File: src/rtl/utopia_rx_phy.sv
// UTOPIA L1 Rx PHY cell buffer: byte-wide load side, cell-framed Rx side.
// Optional HEC insertion at cell offset 4 when UTOPIA_RX_PHY_HEC_EN is defined.
module utopia_rx_phy #(
  parameter int CELL_BYTES = 53,
  parameter int NCELLS     = 2
) (
  input  logic       clk,
  input  logic       rst,
  input  logic [7:0] ld_data,
  input  logic       ld_soc,
  input  logic       ld_valid,
  output logic       ld_ready,
  output logic [7:0] Rx_data,
  output logic       Rx_soc,
  input  logic       Rx_en,
  output logic       Rx_clav,
  output logic       err
);

  localparam int TOTAL = NCELLS * CELL_BYTES;
  localparam int AW    = $clog2(TOTAL);
  localparam int OW    = $clog2(CELL_BYTES);
  localparam int CW    = $clog2(NCELLS + 1);
  localparam int SW    = $clog2(TOTAL + 1);
  localparam logic [AW-1:0] LAST_CELL = AW'(TOTAL - CELL_BYTES);
  localparam logic [OW-1:0] LAST_OFF  = OW'(CELL_BYTES - 1);

  typedef enum logic {IDLE, FILL}   wstate_t;
  typedef enum logic {RIDLE, RSEND} rstate_t;

  logic [7:0] mem [TOTAL];

  wstate_t       wstate, wstate_n;
  rstate_t       rstate, rstate_n;
  logic [OW-1:0] wr_off, wr_off_n, rd_off, rd_off_n, woff;
  logic [AW-1:0] wcell, wcell_n, rcell, rcell_n, waddr;
  logic [CW-1:0] count, count_n;
  logic [SW-1:0] used;
  logic [7:0]    wdata;
  logic          accept, we, done, dec, err_n, avail;

  // Occupancy counts complete cells (including the one being read) plus the partial cell.
  assign used     = SW'(count) * SW'(CELL_BYTES) + SW'(wr_off);
  assign ld_ready = (used < SW'(TOTAL));
  assign accept   = ld_valid && ld_ready;

`ifdef UTOPIA_RX_PHY_HEC_EN
  logic [7:0] crc, crc_n;

  function automatic logic [7:0] crc8_step(input logic [7:0] c, input logic [7:0] d);
    logic [7:0] r;
    r = c ^ d;
    for (int unsigned i = 0; i < 8; i++) begin
      r = r[7] ? ((r << 1) ^ 8'h07) : (r << 1);
    end
    return r;
  endfunction

  always_comb begin
    crc_n = crc;
    if (we && woff == '0) begin
      crc_n = crc8_step(8'h00, ld_data);
    end else if (we && woff < OW'(4)) begin
      crc_n = crc8_step(crc, ld_data);
    end
  end

  always_ff @(posedge clk or negedge rst) begin
    if (!rst) crc <= '0;
    else      crc <= crc_n;
  end

  assign wdata = (woff == OW'(4)) ? (crc ^ 8'h55) : ld_data;
`else
  assign wdata = ld_data;
`endif

  // Load FSM: a start-of-cell byte always restarts the current slot at offset 0.
  always_comb begin
    wstate_n = wstate;
    wr_off_n = wr_off;
    wcell_n  = wcell;
    woff     = wr_off;
    we       = 1'b0;
    done     = 1'b0;
    err_n    = 1'b0;
    if (accept) begin
      if (ld_soc) begin
        err_n    = (wstate == FILL);
        woff     = '0;
        we       = 1'b1;
        wr_off_n = OW'(1);
        wstate_n = FILL;
      end else if (wstate == IDLE) begin
        err_n = 1'b1;
      end else begin
        we = 1'b1;
        if (wr_off == LAST_OFF) begin
          done     = 1'b1;
          wr_off_n = '0;
          wcell_n  = (wcell == LAST_CELL) ? '0 : wcell + AW'(CELL_BYTES);
          wstate_n = IDLE;
        end else begin
          wr_off_n = wr_off + OW'(1);
        end
      end
    end
  end

  assign waddr = wcell + AW'(woff);

  always_ff @(posedge clk) begin
    if (we) mem[waddr] <= wdata;
  end

  // Read FSM: RIDLE presents byte 0 of the head cell whenever one is complete.
  assign avail   = (rstate == RSEND) || (count != '0);
  assign Rx_data = avail ? mem[rcell + AW'(rd_off)] : '0;
  assign Rx_soc  = (rstate == RIDLE) && (count != '0);

  always_comb begin
    rstate_n = rstate;
    rd_off_n = rd_off;
    rcell_n  = rcell;
    dec      = 1'b0;
    if (!Rx_en && avail) begin
      if (rstate == RIDLE) begin
        rd_off_n = OW'(1);
        rstate_n = RSEND;
      end else if (rd_off == LAST_OFF) begin
        dec      = 1'b1;
        rd_off_n = '0;
        rcell_n  = (rcell == LAST_CELL) ? '0 : rcell + AW'(CELL_BYTES);
        rstate_n = RIDLE;
      end else begin
        rd_off_n = rd_off + OW'(1);
      end
    end
  end

  assign count_n = count + CW'(done) - CW'(dec);

  always_ff @(posedge clk or negedge rst) begin
    if (!rst) begin
      wstate  <= IDLE;
      wr_off  <= '0;
      wcell   <= '0;
      rstate  <= RIDLE;
      rd_off  <= '0;
      rcell   <= '0;
      count   <= '0;
      Rx_clav <= 1'b0;
      err     <= 1'b0;
    end else begin
      wstate  <= wstate_n;
      wr_off  <= wr_off_n;
      wcell   <= wcell_n;
      rstate  <= rstate_n;
      rd_off  <= rd_off_n;
      rcell   <= rcell_n;
      count   <= count_n;
      Rx_clav <= (count_n != '0);
      err     <= err_n;
    end
  end

endmodule

File: config.mk
export PLATFORM = ihp-sg13g2
export DESIGN_NAME = utopia_rx_phy
export DESIGN_NICKNAME = d
export VERILOG_FILES = /design/src/rtl/utopia_rx_phy.sv
export SDC_FILE = /design/constraint.sdc
export NUM_CORES = 1
export LEC_CHECK = 0
export ABC_CLOCK_PERIOD_IN_PS = 5900
export BUFFER_PORTS_ARGS = -buffer_cell sg13g2_buf_2
export CAP_MARGIN = 20
export CORE_MARGIN = 30
export CORE_UTILIZATION = 60
export CTS_BUF_LIST = sg13g2_buf_8
export DETAILED_ROUTE_END_ITERATION = 8
export PLACE_DENSITY = 0.8
export SLEW_MARGIN = 25
export SYNTH_ARGS = -nofsm -noshare
export SYNTH_HDL_FRONTEND = slang
export SYNTH_SLANG_ARGS = --single-unit
File: constraint.sdc
create_clock -name clk -period 5.9 [get_ports clk]
set_input_delay 0.295 -clock clk [delete_from_list [all_inputs] [get_ports clk]]
set_output_delay 0.295 -clock clk [all_outputs]
set_load 0.005 [all_outputs]
---- Word-level counts from Yosys, hierarchy flattened ----
Memory sizes are Yosys's and may differ from the RTL's.
Cells that the tools add are included.
operators by class
  mux-type cells .......................... 30
  reductions and logical operators ........ 11
  equal/unequal tests ..................... 4
  $mul .................................... 1
  add/sub/neg operators ................... 9
  order comparisons ....................... 1
  bitwise operators ....................... 2
operators with widths
  cell                                                                 number
  6-bit 2-to-1 mux                                                     7
  7-bit by 6-bit adder with 7-bit output                               3
  1-bit 2-to-1 mux                                                     20
  7-bit by 6-bit adder with 7-bit output (second input constant)       2
  7-bit by 6-bit == test with 1-bit output (second input constant)     2
  7-bit 2-to-1 mux                                                     2
  6-bit by 1-bit adder with 6-bit output (second input constant)       2
  6-bit == test (second input constant)                                2
  8-bit 2-to-1 mux                                                     1
  7-bit less-than comparator (second input constant)                   1
  2-bit by 6-bit multiplier with 7-bit output (second input constant)  1
  2-bit nonzero test                                                   3
  4-bit AND reduction                                                  1
  1-bit logical AND                                                    3
  3-bit AND reduction                                                  1
  2-bit by 1-bit adder with 2-bit output                               1
  1-bit NOT                                                            2
  2-bit AND reduction                                                  1
  2-bit by 1-bit subtractor with 2-bit output                          1
  1-bit zero test                                                      1
  1-bit logical OR                                                     1
storage, ports and cells
  flip-flop bits (word level) ............. 32
  RAM bits ................................ 848
  output and inout port bits .............. 12
  memories ................................ 1
  input bits .............................. 13
memories
  memory  depth  width  read ports  clocked after Yosys merged registers in  wr ports  line  text
  mem     106    8      1           0                                        1         31    logic [7:0] mem [TOTAL];

---- Logic depth before layout (Yosys ltp) ----
Gate-level depths: netlist of run 1.
  word-level depth ........................ 8
  depth in mapped cells ................... 17

---- Worst setup path before layout of run 1 ----
No wires, ideal clock.
  path kind ............................... register -> register
  start ................................... register count[1]
  end ..................................... memory mem[17][0]
  data arrival time ....................... 2055 ps
  buffers on the path ..................... 5
  slack ................................... 3722 ps
  cell stages (with the launch flop) ...... 16
  clock period less this slack ............ 2178 ps
  library setup time ...................... 122 ps
  path through ............................ dfrbpq_1 -> buf_16 -> nor2b_2 -> nand2b_1 -> a221oi_1 -> o21ai_1 -> buf_4 -> or2_1 -> buf_8 -> o21ai_1 -> xnor2_1 -> buf_8 -> nand3b_1 -> nor2_2 -> buf_8 -> mux2_1
on the way
  cells in the longest elaborated chain, start to end .. 7
ends and longest elaborated chain
  element                                                                                         line  text
  start, declared                                                                                 37    logic [CW-1:0] count, count_n;
  start signal, assigned                                                                          161   count <= count_n;
  2-bit by 6-bit multiplier with 7-bit output (*)                                                 43    assign used = SW'(count) * SW'(CELL_BYTES) + SW'(wr_off);
  7-bit by 6-bit adder with 7-bit output (*)                                                      43
  7-bit less-than comparator (*)                                                                  44    assign ld_ready = (used < SW'(TOTAL));
  1-bit logical AND (*)                                                                           45    assign accept = ld_valid && ld_ready;
  parallel branches: the longest is 3 deep, another holds 7-bit by 6-bit adder with 7-bit output  n/a
  end, declared                                                                                   31
Mark *: on every way between the ends.

---- Final worst setup path of run 1 ----
  start ................................... register count[1]
  end ..................................... memory mem[39][6]
The elaborated chain is that of the path after synthesis.

==> key figures, run 1 <==
Job
  • MaxCap Viol Count: 0

Floorplan
  • Tap cells: 0
  • Site Rows: 95
  • Core Area: around 130000 sq um
  • Initial Utilization: 0.6057
  • Die X: around 420 um
  • I/O pin total: 25
  • Die area: between 150000 and 200000 sq um
  • Vert. Die Dim: 422.2 um

Routing
  • Metal3 routed WL: approximately 64000 um
  • Routed WL: approximately 140000 um
  • First DRT Iteration DRCs: around 1400
  • Via count: ~25000
  • Avg WL per Cell: 34.35 um
  • DR pass1 iterations: 5
  • Drc violations: 0
  • DR WL Metal4: 3045 um
  • Vias per inst: around 6.3
  • Routed Metal2 length: roughly 70000 um
  • Antenna viol nets, final: 0

Final layout
  • Commonest non-fill, non-tap cell in the layout: dfrbpq_1
  • Area growth, synth to finish: 9.407%
  • Share of layout cells above drive strength 1: 0.04876
  • Most frequent cells in the layout: 880 x dfrbpq_1, 864 x mux2_1, 848 x tiehi, 286 x buf_1, 240 x mux4_1
  • Finished Cell Area: approximately 86000 sq um
  • Fillers: ~5600
  • Antenna cell count: 0
  • Net count, final: 3992

Pwr
  • Gate power share: 0.139
  • Clock power share: 0.223
  • Lkg Pwr: ~3300 nW
  • Overall power: approximately 14 mW
  • Pint: roughly 11 mW
  • Sw Share: 0.1757
  • Pwr Density: about 160 nW/um^2
  • Sequential cell fraction of total power: 0.637
  • Peak supply drop: between 4 and 5 mV
  • Psw: 2.395 mW

Worst setup path
  • Slowest CP cell: nor2_1
  • Crit-path max FO: 8
  • Crit path top cell by count: buf_1
  • Slowest cell delay on critical path: around 670 ps
  • Critical path endpoint category: flip-flop
  • Worst path required time: approximately 6200 ps
  • Critical path class: reg -> reg
  • Setup crit start kind: flip-flop
  • Worst-path cell chain: buf_1 -> buf_1 -> xnor2_1 -> o21ai_1 -> a221oi_1 -> nand2_1 -> a221oi_1 -> buf_1 -> o21ai_1 -> xnor2_1 -> buf_1 -> buf_1 -> nand3_1 -> nor2_1 -> mux2_1
  • Crit path DAT: 4260 ps

Timing
  • Max Fclk: approximately 250 MHz
  • Final period util: 0.6741
  • Setup_tns: 0 ps
  • Minimum clock period: between 3000 and 4000 ps
  • RSZ-0062 raised after global routing: no
  • Max Slew Vio Count: 0
  • Final setup vio count: 0
  • Hold Vio Cnt, Final: 0
  • Relative slew slack: 0.6383
  • Max-fanout violation count: 1
  • Final worst slack: just under 2000 ps
  • Worst Tran Pin Value: approximately 910 ps
  • Clock Skew: roughly 15 ps

Synth
  • Syn Inst Count: 3079
  • Post-synth cell types: 35
  • Syn avg cell area: between 20 and 30 sq um
  • Xor/xnor share of the synthesized area: 0.008298
  • Post-synthesis sequential area ratio: 0.5477
  • Simple-gate share of the synthesized area: 0.05281
  • Multiplexer share of the synthesized area: 0.3153
  • Main combinational cell family by area after synthesis: multiplexers
  • Main synth FF type: dfrbpq_1
  • Cell area after synthesis: 78720 sq um
  • Compound-cell area share of the yosys netlist: 0.02246
  • Synth warn: 1
  • Yosys reg bits: just under 900

Clocking
  • Root Buffer: buf_8
  • Worst skew pair latency: 410 ps
  • Clock tree buffer depth: 3
  • Setup repair bufs after CTS: 0
  • Cts hold-fix bufs: 0
  • Post_cts resized: 0
  • # clock sinks: a little under 900
  • CTS buffer count: about 130
  • CTS tree: built
  • Clk slew on worst S/H paths: ~30 ps
  • # H-tree levels: 4

Place
  • Hpwl dp: 103700 um
  • Cell Area, Placed: 83080 sq um
  • Place WS: around 2100 ps
  • GPL Wtd Cong: ~0.48
  • Number of port buffers: 24

GRT
  • Initial antenna violation count: 0
  • Gr usage total: 0.09828
  • Total grt overflow: 0
  • Largest net degree at the start of global routing: 17
  • First-pass GRT wire length: approximately 200000 um
  • Vias in the first global route: ~27000

Hold path
  • Hold Crit Class: in -> reg

Outcome
  • Status: complete, but fails checks
  • Violated checks: max-fanout violations
==> flip-flops by register name, summed over array words and instances (netlist names) <==
register,flops
count,2
rd_off,6
mem,848
rstate,1
wr_off,6
err,1
Rx_clav,1
wcell,7
wstate,1
rcell,7
==> Yosys cell counts (all sizes together) (29+ instances only) <==
master,n,share of area
dfrbpq,880,0.55
mux2,864,0.20
o21ai,71,0.0082
nor2,99,0.011
a21oi,58,0.0067
a22oi,29,0.0040
buf,386,0.052
nand3,64,0.0074
nand2,107,0.0099
mux4,240,0.12
nor2b,32,0.0037
nand2b,47,0.0054
xnor2,38,0.0070
==> logic make-up (layout without fill, tap and decap cells) <==
group           after synthesis  in the layout
simple gates                462            462
compound gates              179            179
buf+inv                     408            461
flops                       880            880
xor+xnor                     45             45
mux                        1104           1104
other cells                   1            848
==> worst paths after layout <==
check / startpoint / endpoint / slack [ps] / cells after the start
setup / recovery: count[1] / mem[39][6] / 1920 / 15
hold / removal: Rx_en / rstate / 100 / 2
setup reg to reg: count[1] / mem[39][6] / 1920 / 15
hold reg to reg: mem[82][0] / mem[82][0] / 320 / 1
max in group asynchronous: rst / rcell[0] / 5200 / 3
min in group asynchronous: rst / err / 130 / 1
==> through the flow <==
stage	utilization	hold WS, ps	std cells
2_1_floorplan	-	298.5	3926
3_3_place_gp	0.6392	307.7	3850
3_5_place_dp	0.6392	309.1	3850
4_1_cts	0.6626	42.09	3979
5_1_grt	0.6626	29.35	3979
6_report	0.6626	98.58	3979
==> worst max-delay path: cells and delay by family, from the launching register on <==
kind                   cells  cell delay [ps]
AND/OR/NAND/NOR            3             1050
AO/OA/AOI/OAI              4              870
XOR/XNOR                   2              420
buffers and inverters      5             1010
multiplexers               1              290
flip-flops                 1              220
==> layout make-up <==
cell class / count / area, sq um / area share
sequential: 880 / 43110 / 0.5006
multi-input combinational: 1790 / 31400 / 0.3646
tie: 848 / 6154 / 0.07146
clock buffer: 129 / 3043 / 0.03533
timing repair buffer: 310 / 2293 / 0.02663
inverter: 22 / 119.8 / 0.001390
==> layer usage <==
layer / track usage / share of wire
Metal2: 0.2291 / 0.51
Metal3: 0.1682 / 0.47
Metal4: 0.001313 / 0.022
Metal5: 0 / 0.0010
==> power groups by stage <==
stage | logic, mW | registers, mW | clock network (mW)
global route | 2.01 | 8.71 | 3.25
CTS | 1.89 | 8.69 | 3.05
finish | 1.90 | 8.69 | 3.04
floorplan | 1.50 | 8.71 | 0
detailed placement | 1.88 | 8.78 | 0
global placement | 1.88 | 8.76 | 0
(Power assumes the default switching activity.)
==> run 2: changes to the inputs <==
--- a/config.mk
+++ b/config.mk
@@ -5,7 +5,7 @@
 export SDC_FILE = /design/constraint.sdc
 export NUM_CORES = 1
 export LEC_CHECK = 0
-export ABC_CLOCK_PERIOD_IN_PS = 5900
+export ABC_CLOCK_PERIOD_IN_PS = 3800
 export BUFFER_PORTS_ARGS = -buffer_cell sg13g2_buf_2
 export CAP_MARGIN = 20
 export CORE_MARGIN = 30
==> constraint.sdc (replaced) <==
create_clock -name clk -period 3.8 [get_ports clk]
set_input_delay 0.19 -clock clk [delete_from_list [all_inputs] [get_ports clk]]
set_output_delay 0.19 -clock clk [all_outputs]
set_load 0.005 [all_outputs]
==> key figures, run 2 (synthesis gave the netlist of run 1 again) <==
Floorplan
  • Die X: 422.2 um
  • Core Area: 130000 sq um
  • Die area: 178300 sq um
  • Tap cells: 0
  • Initial Utilization: 0.6057
  • I/O pin total: 25
  • Vert. Die Dim: approximately 420 um
  • Site Rows: 95

Routing
  • Drc violations: 0
  • Avg WL per Cell: 34.10 um
  • Vias per inst: approximately 6.3
  • First DRT Iteration DRCs: approximately 1300
  • Via count: roughly 25000
  • Routed WL: around 140000 um
  • DR pass1 iterations: 5
  • Antenna viol nets, final: 0

Clocking
  • Root Buffer: buf_8
  • CTS tree: built
  • # clock sinks: between 800 and 900
  • Post_cts resized: 0
  • Worst skew pair latency: ~400 ps
  • # H-tree levels: 4
  • Clock tree buffer depth: 3
  • CTS buffer count: ~130
  • Clk slew on worst S/H paths: approximately 30 ps

GRT
  • Largest net degree at the start of global routing: 17
  • Total grt overflow: 0
  • Gr usage total: 0.09968
  • Vias in the first global route: 27170
  • Initial antenna violation count: 0
  • First-pass GRT wire length: between 200000 and 250000 um

Timing
  • Final setup vio count: 0
  • Final period util: 0.8930
  • Setup_tns: 0 ps
  • Max Slew Vio Count: 0
  • Minimum clock period: 3393 ps
  • RSZ-0062 raised after global routing: no
  • WHS: between 90 and 100 ps
  • Max Fclk: a little under 300 MHz
  • Max-fanout violation count: 1
  • Relative slew slack: 0.6863
  • Clock Skew: 11.15 ps
  • Worst Tran Pin Value: 786.7 ps
  • Hold Vio Cnt, Final: 0
  • Final worst slack: a little over 400 ps

Place
  • Placed cell count: ~3900
  • Cell Area, Placed: between 80000 and 90000 sq um
  • Number of port buffers: 24
  • Place WS: 456.4 ps
  • GPL Wtd Cong: just under 0.5
  • Hpwl dp: ~100000 um

Final layout
  • Antenna cell count: 0
  • Area growth, synth to finish: 10.26%
  • Most frequent cells in the layout: 880 x dfrbpq_1, 864 x mux2_1, 848 x tiehi, 318 x buf_1, 240 x mux4_1
  • Biggest regs: mem x848, rcell x7, wcell x7
  • Top reg by flops: mem
  • Finished Cell Area: roughly 87000 sq um
  • Post-Layout Cell Count: roughly 4000
  • Net count, final: 4057
  • Commonest non-fill, non-tap cell in the layout: dfrbpq_1
  • Max reg flops: 848
  • Fillers: about 5600
  • Finished Core Util: 0.6678
  • Share of layout cells above drive strength 1: 0.05391

Worst setup path
  • Worst path required time: about 4100 ps
  • Slowest CP cell: nor2_1
  • Critical path endpoint category: flip-flop
  • Crit-path max FO: 8
  • Slowest cell delay on critical path: 580 ps
  • Critical path class: reg -> reg
  • Worst-path cell chain: buf_1 -> nand3b_1 -> nand2b_1 -> a221oi_1 -> o21ai_1 -> or2_1 -> or2_1 -> nand2_1 -> a22oi_1 -> buf_1 -> buf_2 -> nor2_1 -> mux2_1
  • Crit path DAT: 3680 ps
  • Setup crit start kind: flip-flop

Pwr
  • Pint: approximately 17 mW
  • Peak supply drop: between 3 and 4 mV
  • Gate power share: 0.141
  • Sequential cell fraction of total power: 0.636
  • Overall power: about 21 mW
  • Sw Share: 0.1761
  • Psw: about 3.7 mW
  • Lkg Pwr: 3231 nW
  • Pwr Density: between 200 and 250 nW/um^2
  • Clock power share: 0.223

Job
  • MaxCap Viol Count: 0

Outcome
  • Violated checks: max-fanout violations
  • Status: complete, but fails checks

Hold path
  • Hold Crit Class: in -> reg
==> run 2: changes by cell type in the layout (fill, tap and decap cells not counted), sizes merged <==
cell | previous run | this run
dlygate4sd3 | 0 | 9
buf | 439 | 495
==> run 2: cell type report <==
type,instances,area (sq um),share of cell area
multi-input cells,1790,31400,0.3618
flip-flops and latches,880,43110,0.4967
repair buffers,375,2965,0.03416
clock buffers,129,3043,0.03506
inverters,22,119.8,0.001380
tie cells,848,6154,0.07091
==> run 2: repair_timing <==
action | in CTS | in global routing
hold endpoints to repair | 17 | 11
setup buffers | 0 | 0
hold buffers | 5 | 4
==> run 2: path summary, 6_finish.rpt <==
check / to / slack (ps) / cells after the start / startpoint
hold reg to reg: mem[69][1] / 320 / 1 / mem[69][1]
min in group asynchronous: wcell[2] / 380 / 2 / rst
max in group asynchronous: rcell[5] / 2870 / 4 / rst
setup reg to reg: mem[57][1] / 410 / 13 / count[1]
setup / recovery: mem[57][1] / 410 / 13 / count[1]
hold / removal: mem[21][5] / 100 / 2 / ld_data[5]
==> run 2: metal layers <==
metal,GRT usage,part of all wire,wire length (um),vias to the layer above
Metal4,0.001242,0.021,2927,6
Metal3,0.1675,0.46,63510,428
Metal5,0,0.00050,69,-
Metal2,0.2363,0.52,71410,11730
Metal1,-,-,-,13140
==> run 2: power by group through the flow <==
stage	logic (mW)	registers, mW	clock network, mW
4_1_cts	2.97	13.5	4.75
3_5_place_dp	2.96	13.6	0
3_3_place_gp	2.94	13.6	0
5_1_grt	3.17	13.5	5.07
2_1_floorplan	2.32	13.5	0
6_report	2.99	13.5	4.74
==> run 2: critical path: cells and delay by family (launching register included) <==
kind	cells	cell delay, ps
flops	1	240
buf+inv	3	580
compound gates	3	830
mux	1	290
simple gates	6	1320
==> run 3: changes to the inputs <==
--- a/config.mk
+++ b/config.mk
@@ -8,7 +8,6 @@
 export ABC_CLOCK_PERIOD_IN_PS = 3800
 export BUFFER_PORTS_ARGS = -buffer_cell sg13g2_buf_2
 export CAP_MARGIN = 20
-export CORE_MARGIN = 30
 export CORE_UTILIZATION = 60
 export CTS_BUF_LIST = sg13g2_buf_8
 export DETAILED_ROUTE_END_ITERATION = 8
==> key figures, run 3 (synthesis gave the netlist of run 1 again) <==
Place
  • Hpwl dp: ~110000 um
  • Place WS: roughly 520 ps
  • Number of port buffers: 24
  • GPL Wtd Cong: a little over 0.5

Final layout
  • Most frequent cells in the layout: 880 x dfrbpq_1, 864 x mux2_1, 848 x tiehi, 325 x buf_1, 240 x mux4_1
  • Antenna cell count: 0
  • Area growth, synth to finish: 10.49%
  • Biggest regs: mem x848, rcell x7, wcell x7
  • Net count, final: just over 4000
  • Top reg by flops: mem
  • Commonest non-fill, non-tap cell in the layout: dfrbpq_1
  • Max reg flops: around 850
  • Finished Core Util: 0.6692
  • Share of layout cells above drive strength 1: 0.05638

Timing
  • Setup_tns: 0 ps
  • Worst Tran Pin Value: 791.5 ps
  • Max Fclk: ~300 MHz
  • Relative slew slack: 0.6843
  • Minimum clock period: about 3400 ps
  • Max Slew Vio Count: 0
  • WHS: between 80 and 90 ps
  • Clock Skew: approximately 31 ps
  • Max-fanout violation count: 1
  • Hold Vio Cnt, Final: 0
  • RSZ-0062 raised after global routing: no
  • Final setup vio count: 0
  • Final worst slack: between 400 and 500 ps
  • Final period util: 0.8843

Outcome
  • Violated checks: max-fanout violations
  • Status: complete, but fails checks

Floorplan
  • Initial Utilization: 0.6057
  • Tap cells: 0
  • Die area: approximately 160000 sq um
  • Die X: between 300 and 400 um
  • I/O pin total: 25
  • Vert. Die Dim: about 400 um
  • Core Area: roughly 130000 sq um
  • Site Rows: between 90 and 100

Pwr
  • Overall power: between 20 and 25 mW
  • Peak supply drop: around 4.5 mV
  • Pwr Density: between 200 and 250 nW/um^2
  • Lkg Pwr: approximately 3200 nW

Clocking
  • Worst skew pair latency: approximately 420 ps
  • # clock sinks: 880
  • # H-tree levels: 4
  • Root Buffer: buf_8
  • Clock tree buffer depth: 3
  • Setup repair bufs after CTS: 0
  • CTS buffer count: ~130
  • Clk slew on worst S/H paths: ~40 ps
  • CTS tree: built

Worst setup path
  • Slowest CP cell: xor2_1
  • Critical path class: reg -> out
  • Worst path required time: between 3000 and 4000 ps
  • Crit path DAT: 3170 ps
  • Delay-heaviest family, CP: buffers and inverters
  • Worst-path cell chain: xor2_1 -> buf_1 -> buf_1 -> mux4_1 -> a21oi_1 -> a21oi_1 -> nand4_1 -> nand3_1 -> and3_1 -> buf_2
  • Crit-path max FO: 8
  • Worst Path Buf+Inv: 3
  • R2R Setup Slk: 460 ps
  • Critical path endpoint category: output port
  • Slowest cell delay on critical path: roughly 540 ps
  • Setup crit start kind: flip-flop

Routing
  • Antenna viol nets, final: 0
  • Drc violations: 0
  • First DRT Iteration DRCs: ~1300
  • Via count: about 25000
  • Vias per inst: 6.262
  • DR pass1 iterations: 5
  • Routed WL: ~140000 um
  • Avg WL per Cell: 34.20 um

Job
  • MaxCap Viol Count: 0

GRT
  • Largest net degree at the start of global routing: 17
  • Initial antenna violation count: 0
  • First-pass GRT wire length: around 210000 um
  • Vias in the first global route: approximately 27000
  • Gr usage total: 0.1129
  • Total grt overflow: 0

Hold path
  • Hold Crit Class: in -> reg
-- run 3: cell count changes in the layout (fill, tap and decap cells not counted) --
cell | previous run | this run
buf_2 | 41 | 49
buf_4 | 3 | 2
buf_8 | 133 | 135
inv_8 | 0 | 1
inv_2 | 0 | 1
buf_1 | 318 | 325
-- run 3: repair_timing --
action                    4_1_cts  5_1_grt
hold endpoints to repair        9       21
gates resized for setup         0        0
hold buffers                    3        6
-- run 3: worst paths after layout --
kind / depth (start not counted) / from / endpoint
setup / recovery: 10 / rd_off[0] / Rx_data[6]
hold / removal: 2 / ld_data[3] / mem[48][3]
setup reg to reg: 13 / count[1] / mem[35][5]
hold reg to reg: 1 / mem[5][1] / mem[5][1]
max in group asynchronous: 5 / rst / rd_off[3]
min in group asynchronous: 2 / rst / wr_off[3]
-- run 3: per-layer routing --
| metal | routed length (um) | track usage | share of wire |
|---|---|---|---|
| Metal5 | 317 | 0.0008155 | 0.0023 |
| Metal4 | 3969 | 0.002785 | 0.029 |
| Metal3 | 62880 | 0.1859 | 0.45 |
| Metal2 | 71740 | 0.2697 | 0.52 |
-- run 3: per-stage QoR --
step	cell area, sq um	instances
2_1_floorplan	84860	3926
3_3_place_gp	83760	3922
3_5_place_dp	83760	3922
4_1_cts	86880	4056
5_1_grt	86970	4062
6_report	86970	4062
-- run 3: where the power goes --
group	internal, mW	switching (mW)
Combinational	1.71	1.33
Clock	2.50	2.22
Sequential	13.3	0.205
Total	17.5	3.76
-- run 3: layout make-up --
class / instances / area [sq um]
inverters: 22 / 119.8
clock buffers: 129 / 3043
multi-input cells: 1790 / 31400
tie cells: 848 / 6154
fillers: 5600 / 42990
clock inverters: 2 / 25.40
repair buffers: 391 / 3121
flip-flops and latches: 880 / 43110
-- run 3: worst register-to-register path: stages (launching register included) --
cell,delay (ps)
dfrbpq_1,210
buf_1,170
xnor2_1,130
o21ai_1,90
a221oi_1,260
o21ai_1,280
or2_1,230
o21ai_1,170
xnor2_1,320
buf_1,280
nand3b_1,370
nor2_1,200
buf_1,290
mux2_1,220
